[config.mk]
export PLATFORM = asap7
export DESIGN_NAME = alu_cmd_ctrl
export DESIGN_NICKNAME = d
export VERILOG_FILES = /design/src/rtl/alu_cmd_ctrl.sv
export SDC_FILE = /design/constraint.sdc
export NUM_CORES = 1
export LEC_CHECK = 0
export BUFFER_PORTS_ARGS = -buffer_cell BUFx4_ASAP7_75t_R
export CAP_MARGIN = 40
export CORE_ASPECT_RATIO = 0.75
export CORE_MARGIN = 3
export CORE_UTILIZATION = 48
export CORNER = WC
export DETAILED_ROUTE_END_ITERATION = 6
export PLACE_DENSITY = 0.76
export SETUP_SLACK_MARGIN = 15.0
export SYNTH_ARGS = -nofsm -noshare
export SYNTH_HDL_FRONTEND = slang
export SYNTH_SLANG_ARGS = --single-unit
[constraint.sdc]
# times in ps, capacitances in fF
create_clock -name clk -period 700 [get_ports clk]
set_clock_uncertainty 20 [all_clocks]
set_input_delay 70 -clock clk [delete_from_list [all_inputs] [get_ports clk]]
set_output_delay 70 -clock clk [all_outputs]
set_load 2 [all_outputs]
[src/rtl/alu_cmd_ctrl.sv]
// Command controller in front of the ALU: parses CMD/A/B/FUNC frames from rx,
// pulses the ALU enable, and returns the 16-bit result on tx, low byte first.
module alu_cmd_ctrl #(
    parameter int                       DATA_IN_WIDTH  = 8,
    parameter int                       DATA_OUT_WIDTH = 2 * DATA_IN_WIDTH,
    parameter logic [DATA_IN_WIDTH-1:0] CMD_FULL       = 8'hCC,
    parameter logic [DATA_IN_WIDTH-1:0] CMD_REUSE      = 8'hDD,
    parameter int                       ALU_TIMEOUT    = 4
) (
    input  logic                      clk,
    input  logic                      reset_n,
    input  logic [DATA_IN_WIDTH-1:0]  rx_data_in,
    input  logic                      rx_valid_in,
    output logic [DATA_IN_WIDTH-1:0]  alu_a_out,
    output logic [DATA_IN_WIDTH-1:0]  alu_b_out,
    output logic [3:0]                alu_func_out,
    output logic                      alu_en_out,
    input  logic [DATA_OUT_WIDTH-1:0] alu_data_in,
    input  logic                      alu_valid_in,
    output logic [DATA_IN_WIDTH-1:0]  tx_data_out,
    output logic                      tx_valid_out,
    input  logic                      tx_busy_in,
    output logic                      rx_drop_out,
    output logic                      alu_err_out
);

    localparam int TW = $clog2(ALU_TIMEOUT + 1);

    typedef enum logic [2:0] {
        S_IDLE,
        S_GET_A,
        S_GET_B,
        S_GET_F,
        S_ALU_REQ,
        S_ALU_WAIT,
        S_TX_LO,
        S_TX_HI
    } state_t;

    state_t                    r_state;
    logic [DATA_IN_WIDTH-1:0]  r_a;
    logic [DATA_IN_WIDTH-1:0]  r_b;
    logic [3:0]                r_func;
    logic                      r_alu_en;
    logic                      r_alu_err;
    logic [TW-1:0]             r_wait_cnt;
    logic [DATA_OUT_WIDTH-1:0] r_result;
    logic [DATA_IN_WIDTH-1:0]  r_tx_data;
    logic                      r_tx_valid;
    logic                      w_busy_state;

    always_ff @(posedge clk or negedge reset_n) begin
        if (!reset_n) begin
            r_state    <= S_IDLE;
            r_a        <= '0;
            r_b        <= '0;
            r_func     <= '0;
            r_alu_en   <= 1'b0;
            r_alu_err  <= 1'b0;
            r_wait_cnt <= '0;
            r_result   <= '0;
            r_tx_data  <= '0;
            r_tx_valid <= 1'b0;
        end else begin
            r_alu_en  <= 1'b0;
            r_alu_err <= 1'b0;
            case (r_state)
                S_IDLE: begin
                    if (rx_valid_in) begin
                        if (rx_data_in == CMD_FULL)
                            r_state <= S_GET_A;
                        else if (rx_data_in == CMD_REUSE)
                            r_state <= S_GET_F;
                    end
                end
                S_GET_A: begin
                    if (rx_valid_in) begin
                        r_a     <= rx_data_in;
                        r_state <= S_GET_B;
                    end
                end
                S_GET_B: begin
                    if (rx_valid_in) begin
                        r_b     <= rx_data_in;
                        r_state <= S_GET_F;
                    end
                end
                S_GET_F: begin
                    // Enable is registered so it is high exactly while in ALU_REQ.
                    if (rx_valid_in) begin
                        r_func   <= rx_data_in[3:0];
                        r_alu_en <= 1'b1;
                        r_state  <= S_ALU_REQ;
                    end
                end
                S_ALU_REQ: begin
                    r_wait_cnt <= '0;
                    r_state    <= S_ALU_WAIT;
                end
                S_ALU_WAIT: begin
                    if (alu_valid_in) begin
                        r_result   <= alu_data_in;
                        r_tx_data  <= alu_data_in[DATA_IN_WIDTH-1:0];
                        r_tx_valid <= 1'b1;
                        r_state    <= S_TX_LO;
                    end else if (r_wait_cnt == TW'(ALU_TIMEOUT - 1)) begin
                        r_alu_err <= 1'b1;
                        r_state   <= S_IDLE;
                    end else begin
                        r_wait_cnt <= r_wait_cnt + 1'b1;
                    end
                end
                S_TX_LO: begin
                    if (!tx_busy_in) begin
                        r_tx_data <= r_result[DATA_OUT_WIDTH-1 -: DATA_IN_WIDTH];
                        r_state   <= S_TX_HI;
                    end
                end
                S_TX_HI: begin
                    if (!tx_busy_in) begin
                        r_tx_valid <= 1'b0;
                        r_tx_data  <= '0;
                        r_state    <= S_IDLE;
                    end
                end
                default: r_state <= S_IDLE;
            endcase
        end
    end

    // Bytes arriving while a command is in flight are discarded, never buffered.
    always_comb begin
        w_busy_state = 1'b0;
        if (r_state inside {S_ALU_REQ, S_ALU_WAIT, S_TX_LO, S_TX_HI})
            w_busy_state = 1'b1;
    end

    assign rx_drop_out  = rx_valid_in & w_busy_state;
    assign alu_a_out    = r_a;
    assign alu_b_out    = r_b;
    assign alu_func_out = r_func;
    assign alu_en_out   = r_alu_en;
    assign alu_err_out  = r_alu_err;
    assign tx_data_out  = r_tx_data;
    assign tx_valid_out = r_tx_valid;

endmodule

### After elaboration in Yosys (flattened, before gate mapping)

Cells that the tools add are included.

* flip-flop bits (word level): 53
* bits in latches: 0
* bits in writable memories: 0
* bits in read-only memories: 0
* logic and storage cells: 73
* memories kept: 0

* $add $sub $neg: 1
* $mul: 0
* divide/modulo/power cells: 0
* order comparisons: 0
* eq/ne operators: 21
* shift operators: 0
* multiplexer cells: 27
* bitwise operators: 1
* reductions and logical operators: 13

Operators with widths (number)
* two-way mux 3 bit: 12
* two-way mux 8 bit: 3
* case mux 3 bit (8 select lines): 1
* case mux 8 bit (3 select lines): 1
* inequality test 2 bit, second input constant: 9
* equality test 8 bit, second input constant: 2
* equality test 3 bit, second input constant: 4
* equality test 3 x 2 -> 1 bit, second input constant: 3
* two-way mux 1 bit: 8
* AND reduction 2 bit: 4
* AND reduction 8 bit: 1
* inequality test 3 bit, second input constant: 2
* case mux 3 bit (2 select lines): 1
* AND reduction 3 bit: 2
* AND reduction 4 bit: 1
* nonzero test 2 bit: 2
* nonzero test 4 bit: 1
* adder 3 x 1 -> 3 bit, second input constant: 1
* equality test 3 x 1 -> 1 bit, second input constant: 1
* zero test 3 bit: 1
* nonzero test 3 bit: 1
* case mux 1 bit (2 select lines): 1
* bitwise AND 1 bit: 1

### Logic depth before layout (Yosys ltp)

Gate-level depths: netlist of the first run.

* depth after elaboration: 5
* gate-level depth with buffers: 7
* mapped depth without buffers: 5

### Worst setup path after synthesis of the first run

OpenSTA, ideal clock, no wires.

* kind: reg-to-reg
* start: register r_state[2]
* end: register r_wait_cnt[0]
* data arrival time: 334.6 ps
* data required time: 645.9 ps
* slack: 311.3 ps
* stages on the path, launching flop included: 7
* path buffers: 1
* path through: DFFASRHQNx1 -> BUFx6f -> INVx1 -> AND2x2 -> AO32x1 -> NAND2x1 -> OA21x2

* cells in the longest elaborated chain, start to end: 3
* elaborated cells on any way between the ends: 7
* classes of those cells: 4 x eq/ne; 1 x mux; 2 x reduce/logical

Ends and longest elaborated chain
* from (decl): line 40 `state_t r_state;`
* from (signal assigned): line 54 `r_state <= S_IDLE;`
* from (signal assigned): line 71 `r_state <= S_GET_A;`
* from (signal assigned): line 73 `r_state <= S_GET_F;`
* equality test 3 bit: line 67 `case (r_state)`
* inequality test 2 bit (no line) or nonzero test 2 bit (tied branches)
* AND reduction 3 bit (no line)
* to (signal assigned): line 110 `r_wait_cnt <= r_wait_cnt + 1'b1;`
* to (decl): line 46 `logic [TW-1:0] r_wait_cnt;`

Parallel ways exist; a longest one is shown, timed or not.
A chain may end at the register's enable or synchronous reset.

### Worst setup path in the final report of the first run

* start: register r_state[2]
* end: output port rx_drop_out

* cells in the longest elaborated chain, start to end: 4
* elaborated cells on any way between the ends: 7
* classes of those cells: 4 x eq/ne; 1 x mux; 1 x bitwise; 1 x reduce/logical

Ends and longest elaborated chain
* equality test 3 bit: line 134 `if (r_state inside {S_ALU_REQ, S_ALU_WAIT, S_TX_LO, S_TX_HI})`
* nonzero test 4 bit (*): line 134
* two-way mux 1 bit (*): line 134
* bitwise AND 1 bit (*): line 138 `assign rx_drop_out = rx_valid_in & w_busy_state;`
* to (decl): line 23 `output logic rx_drop_out,`

Mark *: on every way between the ends. The rest lies on a longest branch, timed or not.

==> results of run 1 <==
==> report_power, final <==
part | switching, mW | internal [mW]
sequential | 0.0244 | 0.100
combinational | 0.0680 | 0.0859
clock | 0.0173 | 0.00895
total | 0.110 | 0.195
==> worst max-delay path by stage <==
stage | cells past startpoint | to | from | slack (ps)
floorplan | 6 | r_wait_cnt[0] | r_state[2] | 311
global placement | 5 | tx_data_out[7] | r_state[1] | 221
detailed placement | 5 | tx_data_out[4] | r_state[1] | 210
CTS | 3 | rx_drop_out | r_state[2] | 180
global route | 3 | rx_drop_out | r_state[2] | 155
finish | 3 | rx_drop_out | r_state[2] | 176
==> per-layer routing <==
metal	GRT usage, %	vias up	part of all wire (%)
M7	0	-	0
M6	0	0	0
M5	3.287	0	13
M4	2.220	55	11
M3	6.869	138	40
M2	9.089	1225	36
M1	-	941	-
==> critical path: stages, from the launching register on <==
cell and delay (ps):
DFFASRHQNx1 177, INVx1 77, AND2x2 54, BUFx4 42
==> cells in the final DEF, fill, tap and decap left out, types with 2 or more instances in the layout <==
master       netlist  layout
NOR2x1            23      23
AND2x2             3       3
INVx1             45      45
OR3x1              3       3
OR4x1              3       3
AND5x1             2       2
AND3x1            11      11
AND4x1             2       2
DFFASRHQNx1       45      45
AOI21x1            2       2
AO32x1             2       2
AO21x1            30      30
BUFx4              0      60
NAND2x1           21      21
TIEHIx1            1      45
OA21x2            20      20
OAI21x1            2       2
BUFx2              1      24
OR2x2              3       3
==> cell type report <==
class                           count  area, um2  area share, %
Inverter                           46      2.027          4.693
Sequential cell                    45      17.06          39.50
Tie cell                           45      1.968          4.558
Clock buffer                        8     0.5832          1.350
Multi-Input combinational cell    135      12.80          29.64
Timing Repair Buffer               76      7.290          16.88
Tap cell                           50      1.458          3.376
==> metrics by stage <==
| stage | util, % | instances | cell area, um2 | hold slack (ps) |
|---|---|---|---|---|
| after floorplan | - | 285 | 35.36 | 21.75 |
| after global placement | 63.98 | 382 | 41.51 | 74.72 |
| after detailed placement | 63.98 | 382 | 41.51 | 76.25 |
| after CTS | 64.99 | 391 | 42.17 | 1.731 |
| after global routing | 66.56 | 405 | 43.19 | 0.1633 |
| final | 66.56 | 405 | 43.19 | 6.374 |
==> registers in the layout (all words and copies together), names as in the netlist <==
signal,count
tx_data_out,8
r_wait_cnt,3
tx_valid_out,1
alu_func_out,4
r_state,3
r_result,8
alu_a_out,8
alu_err_out,1
alu_b_out,8
alu_en_out,1
==> kinds of logic (layout without fill, tap and decap cells) <==
| group | count (synthesis) | in the layout |
|---|---|---|
| AO/OA/AOI/OAI | 58 | 58 |
| XOR/XNOR | 2 | 2 |
| buffers and inverters | 60 | 130 |
| flip-flops | 45 | 45 |
| other | 1 | 45 |
| AND/OR/NAND/NOR | 75 | 75 |
==> summary.md, run 1 <==
| Metric | Value |
|---|---|
| Yosys top cell by area | DFFASRHQNx1 |
| Dpl hpwl | 579.3 um |
| Critical Path Start Type | register |
| CTS Buf Count | 5 |
| CTS tree | built |
| Layout cell share with drive strength beyond 1 | 32.96% |
| Final period util | 74.88% |
| Syn Area/Cell | 0.1387 um2 |
| N_diodes | 0 |
| Clock root buffer | BUFx2 |
| WP data arrival | 434 ps |
| R2r endpoint | tx_data_out[4] |
| Cells on worst reg2reg path | 5 |
| CTS Hold Buffers Added | 1 |
| WP data required | 610 ps |
| XOR/XNOR Fraction of Synth Area | 1.003% |
| Post-CTS Setup Repair Bufs | 0 |
| Achievable Freq | 1908 MHz |
| I/O Buffers | 60 |
| Synthesized cell area | 33.43 um2 |
| First-pass GRT wire length | 1.147 mm |
| Max IR drop VDD | 2169 uV |
| Total power | 0.3053 mW |
| Worst hold-check path type | in -> reg |
| Vias in the first global route | 2159 |
| Post-DRT Antenna Nets | 0 |
| Routed wire length per instance | 1.810 um |
| Clock Latency Late Sink | 81 ps |
| CTS resizes | 0 |
| Grt ovf | 0 |
| Cell count after synthesis | 241 |
| Worst setup margin | 175.8 ps |
| Initial Util | 51.53% |
| Relative slew slack | 36.22% |
| Clock Sink Count | 45 |
| Total Die Area | 206.8 um2 |
| R2r setup slk | 199 ps |
| Final period demand of the worst path | 524.2 ps |
| DRC errors left | 0 |
| Post-synthesis to final-layout area growth | 29.18% |
| Largest net degree at the start of global routing | 46 |
| Compound-Gate Fraction of Synth Area | 16.88% |
| Max-cap violations | 0 |
| Vias | 2359 |
| CTS HTree Levels | 2 |
| WL final | 733 um |
| I/O Pins | 61 |
| CTS max path bufs | 2 |
| Hold path endpoint | alu_a_out[4] |
| Vert. Die Dim | 13.23 um |
| Adder-cell area share of the yosys netlist | 0% |
| Dominant synthesized flop cell | DFFASRHQNx1 |
| Worst hold stages | 2 |
| Synth unique cells | 30 |
| PwrDens | 7070 nW/um2 |
| DR WL M4 | 81 um |
| Drt first pass iters | 3 |
| Slew Viols, Final | 0 |
| Synth async-reset ratio | 100.0% |
| Die Wd | 15.64 um |
| Syn. warnings | 1 |
| Largest family of logic cells by synthesized area | simple AND/OR/NAND/NOR gates |
| Overall routing resource usage | 4.301% |
| Worst-Margin Slew | 204.1 ps |
| Status | finished clean |
| Setup Crit Path Kind | reg -> out |
| Clock-pin slew of the registers on the worst-case setup and hold paths | 59 ps |
| Seq cells post-synth | 45 |
| RD Place Congestion | 0.5621 |
| # fillers | 372 |
| FP Rows | 25 |
| RSZ-0062 raised after global routing | false |
| Setup TNS Final | 0 ps |
| Synth area leaders | DFFASRHQNx1 (51%), AO21x1 (7.8%), OA21x2 (6.1%) |
| Final nets | 383 |
| Crit end category | output pin |
| Post-synth top cells | DFFASRHQNx1 (45), INVx1 (45), AO21x1 (30) |
| Final count of hold timing violations | 0 |
| Core box area | 64.88 um2 |
| Initial DRC count | 94 |
| Place WS | 210.4 ps |
| Post-synthesis sequential area ratio | 51.02% |
| Worst hold start | rx_data_in[4] |
| P_leak | 401.5 nW |
| Critical path peak fanout | 16 |
| Simple-Gate Fraction of Synth Area | 20.41% |
| Reg2reg start | r_state[1] |
| M2 WL | 264 um |
| M3 WL | 295 um |
| Post-DR vias/cell | 5.825 |
| Share of Yosys cell area claimed by the top area cell type | 51.02% |
| Count of final setup violators | 0 |
Power figures use the tool's default switching activity.
==> run 2: changes to the inputs <==
==> constraint.sdc (replaced) <==
# times in ps, capacitances in fF
create_clock -name clk -period 543 [get_ports clk]
set_clock_uncertainty 20 [all_clocks]
set_input_delay 54.3 -clock clk [delete_from_list [all_inputs] [get_ports clk]]
set_output_delay 54.3 -clock clk [all_outputs]
set_load 2 [all_outputs]
==> run 2 against run 1 <==
- hold slack better by 3.9 ps
- cell area is 1.2% higher
- via count is 2.9% higher
- critical endpoint is now alu_a_out[2]
- largest power group unchanged
==> summary.md, run 2 (same netlist as run 1, synthesis figures left out) <==
| Metric | Value |
|---|---|
| FP Rows | 25 |
| CTS HTree Levels | 2 |
| Vert. Die Dim | 13.23 um |
| CP peak stage delay | 148 ps |
| CTS Buf Count | 5 |
| Initial DRC count | 72 |
| Most frequent cells in the layout | BUFx4 (60), INVx1 (45), DFFASRHQNx1 (45), TIEHIx1 (45), BUFx2 (31) |
| Slew Viols, Final | 0 |
| Multi-input combinational cell area | 12.80 um2 |
| I/O Buffers | 60 |
| PwrDens | 9049 nW/um2 |
| Final instance area | 43.70 um2 |
| Achievable Freq | 2111 MHz |
| Fin util | 67.35% |
| Clock root buffer | BUFx2 |
| Max IR drop VDD | 2969 uV |
| Crit-path slowest cell | DFFASRHQNx1 |
| M4 Use GR | 2.370% |
| Commonest non-fill, non-tap cell in the layout | BUFx4 |
| Core box area | 64.88 um2 |
| RD Place Congestion | 0.5721 |
| Crit path cell chain | INVx1 -> AND2x2 -> AND3x1 -> OA21x2 |
| I/O Pins | 61 |
| Vias | 2428 |
| GR Util M3 | 7.584% |
| M2 GRT Util | 9.142% |
| Worst hold slack | 10.25 ps |
| Initial Util | 51.53% |
| Setup Crit Path Kind | reg -> reg |
| WL final | 740 um |
| Clock Latency Late Sink | 81 ps |
| WP data required | 580 ps |
| P_leak | 408.2 nW |
| Worst setup margin | 69.20 ps |
| Final period demand of the worst path | 473.8 ps |
| Die Wd | 15.64 um |
| Count of final setup violators | 0 |
| # fillers | 368 |
| Total Die Area | 206.8 um2 |
| Grt ovf | 0 |
| Overall routing resource usage | 4.434% |
| Status | finished clean |
| CTS max path bufs | 2 |
| Clock-pin slew of the registers on the worst-case setup and hold paths | 57 ps |
| Reg area | 17.06 um2 |
| Worst-Margin Slew | 211.0 ps |
| Top Usage Layer GRT | M2 |
| Post-CTS Setup Repair Bufs | 0 |
| Setup TNS Final | 0 ps |
| Post-synthesis to final-layout area growth | 30.70% |
| Layout cell share with drive strength beyond 1 | 34.25% |
| WP data arrival | 510 ps |
| Worst hold-check path type | in -> reg |
| Post-DRT Antenna Nets | 0 |
| Place WS | 76.81 ps |
| Relative slew slack | 34.07% |
| Max-cap violations | 0 |
| Finished Layout Cells | 412 |
| Critical Path Start Type | register |
| CTS tree | built |
| Clock Sink Count | 45 |
| Final count of hold timing violations | 0 |
| CTS Hold Buffers Added | 19 |
| Dpl hpwl | 590.1 um |
| Critical path peak fanout | 15 |
| Post-DR vias/cell | 5.893 |
| RSZ-0062 raised after global routing | false |
| Drt first pass iters | 4 |
| Area after DPL | 41.66 um2 |
| CTS resizes | 0 |
| Largest net degree at the start of global routing | 28 |
| First-pass GRT wire length | 1.174 mm |
| Final nets | 390 |
| N_diodes | 0 |
| Crit end category | register |
| DRC errors left | 0 |
| Total power | 0.3954 mW |
| Final period util | 87.26% |
| Cells after DPL | 384 |
| Routed wire length per instance | 1.796 um |
| Vias in the first global route | 2328 |
-- run 2: cell count changes in the layout (fill, tap and decap cells not counted), sizes merged --
cell / before / now
BUF: 84 / 91
-- run 2: area by class of cell --
class	instances	share of cell area, %
timing repair buffer	83	17.85
inverter	46	4.638
tap	50	3.337
multi-input combinational	135	29.30
tie	45	4.505
sequential	45	39.04
clock buffer	8	1.335
-- run 2: routing by layer --
layer / routed length, um / part of all wire (%)
M3: 313 / 42
M7: 0 / 0
M5: 78 / 11
M4: 96 / 13
M2: 252 / 34
M6: 0 / 0
-- run 2: where the power goes --
part / total (mW) / internal [mW] / switching, mW
registers: 0.160 / 0.129 / 0.0304
clock network: 0.0342 / 0.0115 / 0.0226
logic: 0.201 / 0.112 / 0.0891
total: 0.395 / 0.253 / 0.142
-- run 2: final timing paths --
path                               start       endpoint  slack (ps)  depth (start not counted)
hold reg to reg            r_wait_cnt[2]  r_wait_cnt[2]          74                          1
max in group asynchronous        reset_n   alu_b_out[4]         346                          5
setup reg to reg              r_state[0]   alu_a_out[2]          69                          4
setup / recovery              r_state[0]   alu_a_out[2]          69                          4
hold / removal                tx_busy_in     r_state[1]          10                          3
min in group asynchronous        reset_n    r_result[9]          24                          4
-- run 2: critical path, delay by kind of cell (launching register included) --
kind | cells | cell delay, ps
and+or+nand+nor | 2 | 157
DFF | 1 | 148
AOI/OAI and AO/OA | 1 | 64
buffers and inverters | 1 | 59
==> run 3: changes to the inputs <==
--- a/config.mk
+++ b/config.mk
@@ -12,7 +12,7 @@
 export CORE_UTILIZATION = 48
 export CORNER = WC
 export DETAILED_ROUTE_END_ITERATION = 6
-export PLACE_DENSITY = 0.76
+export PLACE_DENSITY_LB_ADDON = 0.12
 export SETUP_SLACK_MARGIN = 15.0
 export SYNTH_ARGS = -nofsm -noshare
 export SYNTH_HDL_FRONTEND = slang
==> run 3 against run 2 <==
- count of clock-buffer cells in the layout stayed put
- setup slack improved by 7.9 ps
- via count decreased by 2.6%
- global-route usage grew 0.066 points
- critical path depth is 1 higher
- clock power down 2%
- cell area stayed put
- utilization unchanged
- die area did not move
- combinational power barely moved
==> summary.md, run 3 (same netlist as run 1, synthesis figures left out) <==
| Metric | Value |
|---|---|
| CTS resizes | 0 |
| Clock Latency Late Sink | 80 ps |
| Critical Path Start Type | register |
| Setup TNS Final | 0 ps |
| Vias | 2365 |
| PwrDens | 9043 nW/um2 |
| Core box area | 64.88 um2 |
| CTS max path bufs | 2 |
| Vias in the first global route | 2320 |
| Clock-pin slew of the registers on the worst-case setup and hold paths | 55 ps |
| Initial Util | 51.53% |
| Achievable Freq | 2146 MHz |
| Grt ovf | 0 |
| Final nets | 390 |
| Count of final setup violators | 0 |
| Final count of hold timing violations | 0 |
| Buf/Inv on CP | 1 |
| WP data arrival | 498 ps |
| Max-cap violations | 0 |
| N_diodes | 0 |
| Relative slew slack | 36.28% |
| Die Wd | 15.64 um |
| Layout cell share with drive strength beyond 1 | 34.25% |
| Setup Crit Path Kind | reg -> reg |
| I/O Buffers | 60 |
| P_leak | 408.2 nW |
| DR WL M4 | 87 um |
| Switching Power | 0.1413 mW |
| Initial DRC count | 65 |
| Post-DRT Antenna Nets | 0 |
| Final period util | 85.80% |
| Switching share of total power | 35.76% |
| WP data required | 575 ps |
| Vert. Die Dim | 13.23 um |
| Post-DR vias/cell | 5.740 |
| DRC errors left | 0 |
| Max IR drop VDD | 2417 uV |
| RD Place Congestion | 0.5568 |
| CTS HTree Levels | 2 |
| Area after DPL | 41.73 um2 |
| # fillers | 389 |
| Crit path cell chain | INVx2 -> OR3x1 -> AO21x1 -> NAND2x1 -> OA21x2 |
| Reg power frac | 40.1% |
| CTS tree | built |
| Post-CTS Setup Repair Bufs | 0 |
| Final period demand of the worst path | 465.9 ps |
| Largest net degree at the start of global routing | 36 |
| I/O Pins | 61 |
| First-pass GRT wire length | 1.204 mm |
| Combinational power share | 51.4% |
| Overall routing resource usage | 4.500% |
| Crit path max-delay family | flip-flops |
| Post-synthesis to final-layout area growth | 30.70% |
| Worst hold-check path type | in -> async |
| Commonest non-fill, non-tap cell in the layout | BUFx4 |
| M3 WL | 320 um |
| Total Die Area | 206.8 um2 |
| CTS Hold Buffers Added | 19 |
| Clock Power Share | 8.5% |
| CP peak stage delay | 142 ps |
| Worst-Margin Slew | 203.9 ps |
| Cell Int Power | 0.2534 mW |
| Slew Viols, Final | 0 |
| Routed wire length per instance | 1.799 um |
| Dpl hpwl | 591.8 um |
| FP Rows | 25 |
| Crit end category | register |
| CTS Buf Count | 5 |
| M2 WL | 273 um |
| Final instance area | 43.70 um2 |
| Most frequent cells in the layout | BUFx4 (60), INVx1 (45), DFFASRHQNx1 (45), TIEHIx1 (45), BUFx2 (31) |
| RSZ-0062 raised after global routing | false |
| WL final | 741 um |
| Critical path peak fanout | 16 |
| Status | finished clean |
| Drt first pass iters | 3 |
| Crit-path slowest cell | DFFASRHQNx1 |
| Clock Sink Count | 45 |
| Clock root buffer | BUFx2 |
==> run 3: tightest hold or removal path: stages <==
cell and delay, ps:
BUFx2 19, BUFx2 22, BUFx4 68
==> run 3: metrics by stage <==
step | cells | power [mW] | setup WS [ps] | hold slack (ps) | util (%)
final | 412 | 0.3951 | 77.12 | 10.25 | 67.35
after global routing | 412 | 0.4149 | 57.30 | 5.870 | 67.35
after CTS | 412 | 0.4000 | 77.07 | 10.07 | 67.35
after detailed placement | 385 | 0.3651 | 88.92 | 75.22 | 64.31
after global placement | 385 | 0.3626 | 98.81 | 74.42 | 64.31
after floorplan | 285 | 0.3059 | 154.3 | 6.052 | -
==> run 3: per-layer routing <==
metal / GRT usage, % / vias to the layer above / share of wire, %
M1: - / 956 / -
M2: 9.532 / 1233 / 37
M3: 7.855 / 124 / 43
M4: 2.690 / 52 / 12
M5: 2.140 / 0 / 8.0
M6: 0 / 0 / 0
M7: 0 / - / 0
==> run 3: power by group through the flow <==
stage | sequential (mW) | clock (mW) | combinational, mW
2_1_floorplan | 0.156 | 0 | 0.150
3_3_place_gp | 0.161 | 0 | 0.202
3_5_place_dp | 0.161 | 0 | 0.204
4_1_cts | 0.159 | 0.0346 | 0.207
5_1_grt | 0.162 | 0.0366 | 0.216
6_report | 0.159 | 0.0335 | 0.203
==> run 3: final timing paths <==
kind | to | start | slack (ps) | depth (start not counted)
max | tx_data_out[3] | r_state[1] | 77 | 5
min | alu_func_out[2] | reset_n | 10 | 3
max reg2reg | tx_data_out[3] | r_state[1] | 77 | 5
min reg2reg | r_wait_cnt[2] | r_wait_cnt[2] | 72 | 1
max in group asynchronous | alu_a_out[2] | reset_n | 379 | 4
min in group clk | r_state[1] | tx_busy_in | 13 | 3
==> run 3: cell type report <==
cell class	instances	area [um2]	share of cell area [%]
Timing Repair Buffer	83	7.800	17.85
Tie cell	45	1.968	4.505
Multi-Input combinational cell	135	12.80	29.30
Tap cell	50	1.458	3.337
Sequential cell	45	17.06	39.04
Clock buffer	8	0.5832	1.335
Inverter	46	2.027	4.638
